$ cat src/rtl/weight_scratchpad_loader.sv
// Weight scratchpad loader: fetches one weight column and presents it as a vector.
// Define SCRATCHPAD_AUTO_NEXT_EN to stream the remaining columns after each handshake.
module weight_scratchpad_loader #(
    parameter int WEIGHT_WIDTH = 5,
    parameter int WEIGHT_ROWS  = 96,
    parameter int WEIGHT_COLS  = 3,
    parameter int ADDR_WIDTH   = 9,
    parameter int COL_WIDTH    = 2
) (
    input  logic                    clk,
    input  logic                    reset,
    input  logic                    start,
    input  logic [COL_WIDTH-1:0]    col_sel,
    output logic                    mem_read_en,
    output logic [ADDR_WIDTH-1:0]   mem_addr,
    input  logic [WEIGHT_WIDTH-1:0] mem_data_in,
    output logic [WEIGHT_WIDTH-1:0] scratchpad_out [0:WEIGHT_ROWS-1],
    output logic                    scratchpad_valid,
    input  logic                    scratchpad_ready,
    output logic                    busy,
    output logic                    done,
    output logic                    col_err
);

    localparam int ROW_W = $clog2(WEIGHT_ROWS + 1);
    localparam int SUM_W = ADDR_WIDTH + COL_WIDTH;

    typedef enum logic [1:0] {
        IDLE,
        FETCH,
        DRAIN,
        PRESENT
    } state_t;

    state_t               state;
    state_t               state_nx;
    logic [ROW_W-1:0]     row;
    logic [COL_WIDTH-1:0] col;
    logic                 tag_vld;
    logic [ROW_W-1:0]     tag_row;
    logic                 sel_ok;
    logic                 load_go;
    logic                 last_row;
    logic                 hs;
    logic [SUM_W-1:0]     addr_sum;

    assign sel_ok   = 32'(col_sel) < WEIGHT_COLS;
    assign load_go  = (state == IDLE) && start && sel_ok;
    assign last_row = row == ROW_W'(WEIGHT_ROWS - 1);
    assign hs       = (state == PRESENT) && scratchpad_ready;

`ifdef SCRATCHPAD_AUTO_NEXT_EN
    logic last_col;
    assign last_col = 32'(col) == (WEIGHT_COLS - 1);
`endif

    always_ff @(posedge clk) begin
        if (reset) begin
            state <= IDLE;
        end else begin
            state <= state_nx;
        end
    end

    always_comb begin
        state_nx = state;
        unique case (state)
            IDLE: begin
                if (load_go) begin
                    state_nx = FETCH;
                end
            end
            FETCH: begin
                if (last_row) begin
                    state_nx = DRAIN;
                end
            end
            DRAIN: begin
                state_nx = PRESENT;
            end
            PRESENT: begin
                if (hs) begin
`ifdef SCRATCHPAD_AUTO_NEXT_EN
                    state_nx = last_col ? IDLE : FETCH;
`else
                    state_nx = IDLE;
`endif
                end
            end
            default: begin
                state_nx = IDLE;
            end
        endcase
    end

    // Base offset is formed wide before truncating to the memory address.
    assign addr_sum = SUM_W'(col) * SUM_W'(WEIGHT_ROWS) + SUM_W'(row);

    always_comb begin
        mem_read_en      = (state == FETCH);
        mem_addr         = '0;
        if (mem_read_en) begin
            mem_addr = addr_sum[ADDR_WIDTH-1:0];
        end
        scratchpad_valid = (state == PRESENT);
        busy             = (state != IDLE);
    end

    always_ff @(posedge clk) begin
        if (reset) begin
            row     <= '0;
            col     <= '0;
            tag_vld <= 1'b0;
            tag_row <= '0;
            done    <= 1'b0;
            col_err <= 1'b0;
            for (int i = 0; i < WEIGHT_ROWS; i++) begin
                scratchpad_out[i] <= '0;
            end
        end else begin
            col_err <= (state == IDLE) && start && !sel_ok;
`ifdef SCRATCHPAD_AUTO_NEXT_EN
            done    <= hs && last_col;
`else
            done    <= hs;
`endif
            if (load_go) begin
                col <= col_sel;
                row <= '0;
            end else if (state == FETCH) begin
                row <= row + 1'b1;
            end
`ifdef SCRATCHPAD_AUTO_NEXT_EN
            if (hs && !last_col) begin
                col <= col + 1'b1;
                row <= '0;
            end
`endif
            // Read data returns one cycle after issue; the tag remembers its row.
            tag_vld <= (state == FETCH);
            tag_row <= row;
            if (tag_vld) begin
                scratchpad_out[tag_row] <= mem_data_in;
            end
        end
    end

endmodule

$ cat config.mk
export PLATFORM = ihp-sg13g2
export DESIGN_NAME = weight_scratchpad_loader
export DESIGN_NICKNAME = d
export VERILOG_FILES = /design/src/rtl/weight_scratchpad_loader.sv
export SDC_FILE = /design/constraint.sdc
export NUM_CORES = 1
export LEC_CHECK = 0
export BUFFER_PORTS_ARGS = -buffer_cell sg13g2_buf_2
export CORE_ASPECT_RATIO = 0.7
export CORE_UTILIZATION = 50
export DETAILED_ROUTE_END_ITERATION = 8
export PLACE_DENSITY_LB_ADDON = 0.1
export SYNTH_ARGS = -nofsm -noshare
export SYNTH_HDL_FRONTEND = slang
export SYNTH_SLANG_ARGS = --single-unit
export TNS_END_PERCENT = 100
$ cat constraint.sdc
create_clock -name clk -period 1.1 [get_ports clk]
set_input_delay 0.165 -clock clk [delete_from_list [all_inputs] [get_ports clk]]
set_output_delay 0.165 -clock clk [all_outputs]
set_load 0.005 [all_outputs]
==> results.sh, run 1 <==
export IMPL_antenna_cells=0
export IMPL_grt_busiest_layer="Metal2"
export IMPL_cts_sinks=501
export IMPL_tritoncts="built"
export IMPL_tightest_slew_ns=0.251
export IMPL_hold_class="in -> reg"
export IMPL_violations="max-fanout violations, negative setup slack"
export IMPL_reg2reg_slack_ns=-0.20
export IMPL_worstSkewPairLatency_ns=0.32
export IMPL_seq_area_frac_synth_pct=58.3
export IMPL_ys_warnings_count=1
export IMPL_post_route_cells_drive_above_1_share_pct=39.4
export IMPL_clock_fmax_ghz=0.770
export IMPL_min_period_over_period_pct=118
export IMPL_final_min_clock_period_ns=1.30
export IMPL_cts_root_buf="buf_16"
export IMPL_slew_headroom_pct=90.0
export IMPL_synth_common_cells="dfrbpq_1 (501), nor2b_1 (284), mux2_1 (270), nand2_1 (219), nand2b_1 (215)"
export IMPL_grt_metal2_usage_pct=33.2
export IMPL_crit_type="reg -> reg"
export IMPL_synth_distinct_cells=28
export IMPL_taps=0
export IMPL_final_area_um2=61100
export IMPL_cts_reportedPaths_clkPinSlew_ns=0.02
export IMPL_io_buffers=504
export IMPL_routed_wl_mm=109
export IMPL_grt_use_metal4_pct=0.453
export IMPL_post_dp_cell_area_um2=53100
export IMPL_cp_required_ns=1.28
export IMPL_die_y_um=278
export IMPL_grt_usage_pct=12.7
export IMPL_cts_buffers_inserted=80
export IMPL_ys_top_cells_by_area="dfrbpq_1 (58%), mux2_1 (12%), nor2b_1 (6.1%), nand2b_1 (4.6%), a21oi_1 (4.6%)"
export IMPL_syn_to_final_growth_pct=45.0
export IMPL_yosys_area_share_xor_xnor_pct=0.310
export IMPL_synth_most_common_cell="dfrbpq_1"
export IMPL_fanout_violations=1
export IMPL_gr_total_overflow=0
export IMPL_reg2reg_to="scratchpad_out[164]$_SDFFE_PP0P_"
export IMPL_clk_path_buf_depth=3
export IMPL_finalMaxSlewViolations=0
export IMPL_critical_path_arrival_ns=1.48
export IMPL_hpwl_mm=83.8
export IMPL_routedWlPerCell_um=31.0
export IMPL_setup_worst_path_start="tag_row[5]$_SDFF_PP0_"
export IMPL_peakVddDrop_uv=27400
export IMPL_cp_start_kind="flop"
export IMPL_yosys_area_top_type="dfrbpq_1"
export IMPL_synthMuxAreaShare_pct=11.6
export IMPL_ys_seq_elements=501
export IMPL_route_detailed_drc=0
export IMPL_vias_per_cell=5.40
export IMPL_first_pass_iters=5
export IMPL_synth_cells=2143
export IMPL_drtIter0Drc=1092
export IMPL_htreeDepth=4
export IMPL_grt_util_metal3_pct=18.6
export IMPL_die_area_um2=106000
export IMPL_cp_end_kind="flop"
export IMPL_grt_pass1_vias=19700
export IMPL_synth_top_cell_area_share_pct=58.3
export IMPL_p_leak_nw=1870
export IMPL_holdWs_ns=0.0666
export IMPL_postRouteAntennaNets=0
export IMPL_grt_pass1_wl_mm=156
export IMPL_die_x_um=382
export IMPL_skew_ns=0.00502
export IMPL_setup_ws_ns=-0.198
export IMPL_power_density_nw_per_um2=692
export IMPL_vias=19000
export IMPL_fin_nets=3525
export IMPL_std_cell_rows=63
export IMPL_synth_comb_area_leader="simple AND/OR/NAND/NOR gates"
export IMPL_ioPinCount=505
export IMPL_initial_utilization_pct=51.0
export IMPL_reg2regPathDepth=10
export IMPL_setup_viol=471
export IMPL_worst_path_max_fanout=7
export IMPL_final_util_pct=74.0
export IMPL_core_um2=82500
export IMPL_total_power_w=0.0422
export IMPL_r2r_start="tag_row[5]$_SDFF_PP0_"
export IMPL_dp_slack_ns=-0.404
export IMPL_max_cap_viol_count=0
export IMPL_synthSimpleGateAreaFrac_pct=18.1
export IMPL_netlist_area_um2=42100
export IMPL_synth_area_per_cell_um2=19.7
export IMPL_gp_routability_congestion=0.536
export IMPL_status="finished with violations"
export IMPL_grt_antenna_before_repair=0
export IMPL_synth_ff_type="dfrbpq_1"
export IMPL_grt_max_degree=17
export IMPL_fillers=3452
export IMPL_rsz0062_at_grt="true"
export IMPL_synth_compound_area_share_pct=4.69
export IMPL_hold_violations=0
export IMPL_endpoint="scratchpad_out[164]$_SDFFE_PP0P_"
registers in the layout, indices dropped and copies added (netlist names):
name,count
done,1
row,7
tag_row,7
scratchpad_out,480
state,2
col_err,1
tag_vld,1
col,2
stage by stage:
step | setup TNS (ns) | std cells
6_report | -38.47 | 3514
4_1_cts | -18.09 | 3476
5_1_grt | -68.70 | 3514
3_3_place_gp | -34.53 | 3330
3_5_place_dp | -42.98 | 3333
2_1_floorplan | 0 | 2643
what timing repair did:
item | 4_1_cts | 5_1_grt
pin swaps | 127 | 160
hold buffers | 1 | 0
resized for setup | 247 | 371
endpoints found under the setup margin | 475 | 496
hold endpoints to repair | 1 | 0
setup buffers | 62 | 44
power breakdown:
part | total (W) | switching [W] | internal, W
Combinational | 0.00121 | 0.000827 | 0.000382
Sequential | 0.0247 | 0.0000133 | 0.0247
Clock | 0.0163 | 0.00553 | 0.0108
layout by cell type, fill, tap and decap left out, types with 8 or more instances in the layout:
| cell type | n |
|---|---|
| buf_2 | 619 |
| tiehi | 501 |
| dfrbpq_1 | 489 |
| mux2_1 | 270 |
| nand2b_1 | 208 |
| buf_1 | 200 |
| nor2b_1 | 194 |
| nand2_2 | 160 |
| buf_8 | 158 |
| a21oi_2 | 117 |
| buf_16 | 96 |
| a21oi_1 | 95 |
| nor2b_2 | 90 |
| buf_4 | 68 |
| nand2_1 | 59 |
| nand4_1 | 46 |
| nor4_2 | 37 |
| nand3_1 | 18 |
| nor2_1 | 14 |
| dfrbpq_2 | 12 |
| xnor2_1 | 8 |
| nor3_2 | 8 |
routing by layer:
| layer | part of all wire (%) | routed length, um |
|---|---|---|
| Metal5 | 0.029 | 32 |
| Metal4 | 3.4 | 3670 |
| Metal3 | 40 | 43700 |
| Metal2 | 56 | 61500 |
final cells by class:
| type | instances | area [um^2] | area share (%) |
|---|---|---|---|
| Sequential cell | 501 | 24600 | 40.2 |
| Multi-Input combinational cell | 1364 | 16700 | 27.3 |
| Inverter | 6 | 38.1 | 0.0624 |
| Tie cell | 501 | 3640 | 5.95 |
| Timing Repair Buffer | 1060 | 12500 | 20.4 |
| Clock buffer | 82 | 3700 | 6.06 |
worst min path at each step:
stage                                startpoint                          endpoint  slack [ns]  cells past startpoint
2_1_floorplan                  scratchpad_ready                   done$_SDFF_PP0_        0.27                      2
3_3_place_gp   scratchpad_out[221]$_SDFFE_PP0P_  scratchpad_out[221]$_SDFFE_PP0P_        0.29                      2
3_5_place_dp    scratchpad_out[63]$_SDFFE_PP0P_   scratchpad_out[63]$_SDFFE_PP0P_        0.29                      2
4_1_cts                              col_sel[1]                col_err$_SDFF_PP0_       0.009                      3
5_1_grt                              col_sel[1]                col_err$_SDFF_PP0_        0.03                      3
6_report                             col_sel[1]                col_err$_SDFF_PP0_        0.07                      3
critical path, stage by stage, from the launching register on:
cell      delay, ns
dfrbpq_2       0.22
buf_8          0.09
buf_8          0.06
nand2b_2       0.07
buf_8          0.10
buf_1          0.09
nor3_2         0.15
buf_2          0.14
buf_2          0.09
nand2_2        0.06
a21oi_1        0.09
cells by family (layout without fill, tap and decap cells):
kind of cell | after synthesis | count (layout)
mux | 270 | 270
compound gates | 217 | 217
xor+xnor | 9 | 9
simple gates | 868 | 868
buf+inv | 277 | 1148
flops | 501 | 501
other cells | 1 | 501
Note: power is estimated with default switching activity, not from simulation.
==> inputs of run 2 (changes only) <==
CORE_UTILIZATION = 51   (was 50)
CTS_BUF_LIST = sg13g2_buf_2   (was unset)
SETUP_SLACK_MARGIN = 0.4   (was unset)
==> run 2 against run 1 <==
The flow still finishes with violations (max-fanout violations, negative setup slack). Global-route usage is 0.59 points higher. Cell count is 13% higher. Power is 22% lower. Clock-buffer cell count is 47 higher. Cell area is 4.1% higher.
==> results.sh, run 2 (same netlist as run 1, synthesis figures left out) <==
export IMPL_status="finished with violations"
export IMPL_violations="max-fanout violations, negative setup slack"
export IMPL_p_int_w=0.0274
export IMPL_holdWs_ns=0.0709
export IMPL_skew_ns=0.0443
export IMPL_setup_ws_ns=-0.349
export IMPL_cts_buffers_inserted=129
export IMPL_power_frac_seq_pct=74.5
export IMPL_tightest_slew_ns=0.256
export IMPL_cts_root_buf="buf_2"
export IMPL_cp_start_kind="flop"
export IMPL_p_sw_w=0.00553
export IMPL_taps=0
export IMPL_core_um2=81700
export IMPL_postRouteAntennaNets=0
export IMPL_final_util_pct=77.8
export IMPL_grt_pass1_vias=20900
export IMPL_hold_class="in -> reg"
export IMPL_setup_viol=491
export IMPL_fin_nets=3941
export IMPL_syn_to_final_growth_pct=51.0
export IMPL_gr_total_overflow=0
export IMPL_peakVddDrop_uv=19200
export IMPL_drtIter0Drc=1236
export IMPL_worstSkewPairLatency_ns=0.59
export IMPL_finalMaxSlewViolations=0
export IMPL_post_route_cells_drive_above_1_share_pct=47.9
export IMPL_vias=21000
export IMPL_crit_type="reg -> out"
export IMPL_tns_ns=-51.67
export IMPL_htreeDepth=4
export IMPL_antenna_cells=0
export IMPL_clkPwrFrac_pct=21.5
export IMPL_hpwl_mm=81.7
export IMPL_critical_path_arrival_ns=1.28
export IMPL_die_x_um=378
export IMPL_power_density_nw_per_um2=518
export IMPL_fanout_violations=1
export IMPL_layout_cells_non_filler=3985
export IMPL_p_leak_nw=1680
export IMPL_std_cell_rows=63
export IMPL_cp_end_kind="output pin"
export IMPL_wl_metal3_mm=44.7
export IMPL_routedWlPerCell_um=28.8
export IMPL_ioPinCount=505
export IMPL_route_detailed_drc=0
export IMPL_first_pass_iters=5
export IMPL_tritoncts="built"
export IMPL_most_common_layout_cells="buf_2 (702), buf_1 (537), tiehi (501), dfrbpq_2 (406), mux2_1 (270)"
export IMPL_sw_frac_of_total_pct=16.8
export IMPL_clk_path_buf_depth=3
export IMPL_grt_antenna_before_repair=2
export IMPL_final_common_cell="buf_2"
export IMPL_cp_slowest_stage_delay_ns=0.20
export IMPL_registers_top_by_ff_count="scratchpad_out"
export IMPL_die_area_um2=104000
export IMPL_crit_chain="nand2b_1, buf_8, buf_8, nor3_2, buf_2"
export IMPL_rsz0062_at_grt="true"
export IMPL_largest_register_ffs=480
export IMPL_vias_per_cell=5.26
export IMPL_routed_wl_mm=115
export IMPL_p_comb_share_pct=4.0
export IMPL_worst_path_max_fanout=4
export IMPL_place_inst=3307
export IMPL_cts_reportedPaths_clkPinSlew_ns=0.06
export IMPL_seq_area_um2=25300
export IMPL_largestRegisters="scratchpad_out: 480 flops, row: 7 flops, tag_row: 7 flops"
export IMPL_min_period_over_period_pct=132
export IMPL_clock_fmax_ghz=0.690
export IMPL_final_min_clock_period_ns=1.45
export IMPL_grt_max_degree=17
export IMPL_metal4_length_mm=5.00
export IMPL_hold_violations=0
export IMPL_cts_sinks=501
export IMPL_slew_headroom_pct=89.8
export IMPL_fillers=3219
export IMPL_io_buffers=504
export IMPL_wl_metal2_mm=65.1
export IMPL_gp_routability_congestion=0.525
export IMPL_slowest_stage="dfrbpq_2"
export IMPL_cp_required_ns=0.94
export IMPL_grt_pass1_wl_mm=162
export IMPL_grt_usage_pct=13.3
export IMPL_die_y_um=275
export IMPL_multi_input_area_um2=17000
export IMPL_max_cap_viol_count=0
export IMPL_crit_path_frequent_cell="buf_8"
export IMPL_initial_utilization_pct=51.5
run 2: cell count changes in the layout (fill, tap and decap cells not counted), moves of 14 or more:
cell           before  now
buf_1             200  537
dfrbpq_2           12  406
dfrbpq_1          489   95
nor2b_2            90  113
nor2b_1           194  171
nand2_1            59   45
buf_16             96   21
nand2_2           160  174
buf_8             158  193
a21oi_1            95   70
inv_1               5   60
buf_2             619  702
a21oi_2           117  142
dlygate4sd3_1       1   23
run 2: worst paths after layout:
| path | slack (ns) | to | startpoint | cells past startpoint |
|---|---|---|---|---|
| worst max-delay path | -0.35 | mem_addr[8] | state[1]$_SDFFE_PP0P_ | 5 |
| worst min register to register | 0.32 | scratchpad_out[21]$_SDFFE_PP0P_ | scratchpad_out[21]$_SDFFE_PP0P_ | 2 |
| worst max register to register | -0.18 | scratchpad_out[176]$_SDFFE_PP0P_ | tag_row[4]$_SDFF_PP0_ | 8 |
| worst min-delay path | 0.07 | scratchpad_out[252]$_SDFFE_PP0P_ | reset | 4 |
run 2: final cells by class:
type	instances	share of cell area (%)
Inverter	6	0.0713
Sequential cell	501	39.8
Tie cell	501	5.72
Clock inverter	57	0.494
Timing Repair Buffer	1427	25.4
Multi-Input combinational cell	1364	26.7
Clock buffer	129	1.84
run 2: timing repair:
item                       in CTS  in global routing
setup endpoints to repair     986                988
gates resized for setup       610                515
pin swaps                     164                138
setup buffers                 297                172
hold endpoints to repair       34                 29
hold buffers                   11                 12
run 2: metrics by stage:
step	cell area (um^2)	worst slack, ns	power, W
2_1_floorplan	46600	0.0252	0.0255
3_3_place_gp	53100	-0.179	0.0259
3_5_place_dp	53100	-0.210	0.0259
4_1_cts	59600	-0.366	0.0326
5_1_grt	63600	-0.501	0.0338
6_report	63600	-0.349	0.0330
run 2: critical path, delay by kind of cell (launching register included):
family	cells	cell delay, ns
buffers and inverters	3	0.29
flip-flops	1	0.20
AND/OR/NAND/NOR	2	0.23
run 2: power by group through the flow:
stage               combinational (W)  sequential (W)  clock [W]
floorplan                    0.000594          0.0249          0
global placement             0.000982          0.0249          0
detailed placement           0.000992          0.0249          0
CTS                           0.00113          0.0245    0.00697
global route                  0.00142          0.0245    0.00788
finish                        0.00131          0.0246    0.00709
run 2: metal layers:
layer	GRT usage, %	up-vias	share of wire [%]
Metal1	-	10500	-
Metal2	35.0	9835	57
Metal3	19.1	597	39
Metal4	0.438	2	4.4
Metal5	0	-	0.012
==> inputs of run 3 (changes only) <==
REMOVE_ABC_BUFFERS = 1   (was unset)
==> run 3 against run 2 <==
The run still ends with max-fanout violations, negative setup slack unresolved. Die area did not move. Flip-flop and latch count did not move. Clock power rose by 18%. Cell count rose by 1.2%. First-iteration DRC count rose by 4.2%. Sequential power barely moved. Clock-buffer cell count rose by 48. Maximum frequency rose by 1.4%. Cell area rose by 1.8%. Global-route usage barely moved. Largest cell class unchanged.
==> results.sh, run 3 (same netlist as run 1, synthesis figures left out) <==
export IMPL_status="finished with violations"
export IMPL_violations="max-fanout violations, negative setup slack"
export IMPL_cp_start_kind="flop"
export IMPL_largest_register_ffs=480
export IMPL_clock_fmax_ghz=0.699
export IMPL_final_common_cell="buf_2"
export IMPL_post_route_cells_drive_above_1_share_pct=49.6
export IMPL_hold_class="in -> reg"
export IMPL_largestRegisters="scratchpad_out: 480 flops, row: 7 flops, tag_row: 7 flops"
export IMPL_cts_root_buf="buf_2"
export IMPL_r2r_start="tag_row[2]$_SDFF_PP0_"
export IMPL_grt_usage_pct=13.3
export IMPL_initial_utilization_pct=51.5
export IMPL_vias_per_cell=5.27
export IMPL_min_period_over_period_pct=130
export IMPL_gr_total_overflow=0
export IMPL_setup_ws_ns=-0.330
export IMPL_reg2reg_to="scratchpad_out[28]$_SDFFE_PP0P_"
export IMPL_layout_cells_non_filler=4033
export IMPL_hold_violations=0
export IMPL_critical_path_arrival_ns=1.26
export IMPL_postRouteAntennaNets=0
export IMPL_grt_pass1_vias=20200
export IMPL_cp_end_kind="output pin"
export IMPL_vias=21200
export IMPL_peakVddDrop_uv=26500
export IMPL_power_density_nw_per_um2=530
export IMPL_grt_max_degree=17
export IMPL_route_detailed_drc=0
export IMPL_routedWlPerCell_um=29.8
export IMPL_post_dp_cell_area_um2=53000
export IMPL_std_cell_rows=63
export IMPL_most_common_layout_cells="buf_2 (722), buf_1 (505), tiehi (501), dfrbpq_2 (427), mux2_1 (270)"
export IMPL_routed_wl_mm=120
export IMPL_worstSkewPairLatency_ns=0.61
export IMPL_rsz0062_at_grt="true"
export IMPL_skew_ns=0.0386
export IMPL_place_inst=3335
export IMPL_crit_type="reg -> out"
export IMPL_fin_nets=3972
export IMPL_grt_pass1_wl_mm=161
export IMPL_drtIter0Drc=1288
export IMPL_core_um2=81700
export IMPL_clk_path_buf_depth=4
export IMPL_slew_headroom_pct=87.2
export IMPL_p_leak_nw=1640
export IMPL_cts_buffers_inserted=164
export IMPL_io_buffers=504
export IMPL_taps=0
export IMPL_total_power_w=0.0343
export IMPL_hpwl_mm=83.9
export IMPL_final_min_clock_period_ns=1.43
export IMPL_antenna_cells=0
export IMPL_fanout_violations=1
export IMPL_reg2regPathDepth=9
export IMPL_endpoint="mem_addr[3]"
export IMPL_setup_viol=492
export IMPL_cts_sinks=501
export IMPL_first_pass_iters=5
export IMPL_die_area_um2=104000
export IMPL_tightest_slew_ns=0.322
export IMPL_grt_antenna_before_repair=1
export IMPL_die_x_um=378
export IMPL_gp_routability_congestion=0.520
export IMPL_max_cap_viol_count=0
export IMPL_reg2reg_slack_ns=-0.22
export IMPL_fillers=3171
export IMPL_final_area_um2=64800
export IMPL_finalMaxSlewViolations=0
export IMPL_ioPinCount=505
export IMPL_syn_to_final_growth_pct=53.8
export IMPL_die_y_um=275
export IMPL_registers_top_by_ff_count="scratchpad_out"
export IMPL_worst_path_max_fanout=8
export IMPL_htreeDepth=5
export IMPL_cp_required_ns=0.94
export IMPL_tritoncts="built"
export IMPL_setup_worst_path_start="state[1]$_SDFFE_PP0P_"
export IMPL_final_util_pct=79.2
export IMPL_cts_reportedPaths_clkPinSlew_ns=0.06
## run 3: cell count changes in the layout (fill, tap and decap cells not counted), moves of 5 or more
cell and change:
nor2b_1 +12, a21oi_1 -5, buf_1 -32, buf_8 +55, a21oi_2 +5, dfrbpq_1 -21
dlygate4sd3_1 +11, buf_2 +20, buf_16 -6, nand2_1 -15, nor2b_2 -12, nand2_2 +15
dfrbpq_2 +21
## run 3: cell type report
class | instances | area, um^2 | share of cell area, %
Clock buffer | 177 | 1610 | 2.48
Clock inverter | 61 | 336 | 0.518
Inverter | 6 | 38.1 | 0.0588
Multi-Input combinational cell | 1364 | 17000 | 26.3
Sequential cell | 501 | 25300 | 39.1
Tie cell | 501 | 3640 | 5.61
Timing Repair Buffer | 1423 | 16800 | 25.9
## run 3: worst max-delay path: stages, from the launching register on
cell and delay, ns:
dfrbpq_2 0.20, nand2b_1 0.10, buf_8 0.10, inv_4 0.05, and2_2 0.13, buf_2 0.09
## run 3: how the worst min path moves through the flow
stage	start	to	slack, ns	cells after the start
3_5_place_dp	scratchpad_out[1]$_SDFFE_PP0P_	scratchpad_out[1]$_SDFFE_PP0P_	0.30	2
2_1_floorplan	reset	scratchpad_out[0]$_SDFFE_PP0P_	0.22	1
5_1_grt	mem_data_in[2]	scratchpad_out[137]$_SDFFE_PP0P_	-0.002	5
6_report	reset	tag_vld$_SDFF_PP0_	0.06	4
4_1_cts	mem_data_in[2]	scratchpad_out[352]$_SDFFE_PP0P_	0.006	4
3_3_place_gp	scratchpad_out[81]$_SDFFE_PP0P_	scratchpad_out[81]$_SDFFE_PP0P_	0.29	2
## run 3: where the power goes
group	total, W	switching [W]	internal (W)
Combinational	0.00138	0.000917	0.000467
Sequential	0.0246	0.0000138	0.0246
Clock	0.00838	0.00504	0.00334
## run 3: repair_timing
action,CTS,global route
endpoints found under the setup margin,987,987
resized for setup,361,873
pin swaps,172,171
setup buffers,75,351
endpoints found under the hold margin,52,45
hold buffers,19,15
## run 3: through the flow
stage / worst slack [ns] / hold slack [ns] / setup TNS (ns)
after floorplan: -0.594 / 0.218 / -168.89
after global placement: -0.307 / 0.289 / -34.11
after detailed placement: -0.333 / 0.295 / -50.35
after CTS: -0.347 / 0.00604 / -38.45
after global routing: -0.470 / -0.00170 / -125.25
final: -0.330 / 0.0611 / -57.04
## run 3: routing by layer
metal / routed length [um] / part of all wire (%) / global-route usage (%) / vias up
Metal4: 5440 / 4.5 / 0.285 / 6
Metal3: 45800 / 38 / 19.2 / 599
Metal2: 68900 / 57 / 35.2 / 10000
Metal1: - / - / - / 10600
Metal5: 25 / 0.021 / 0 / -
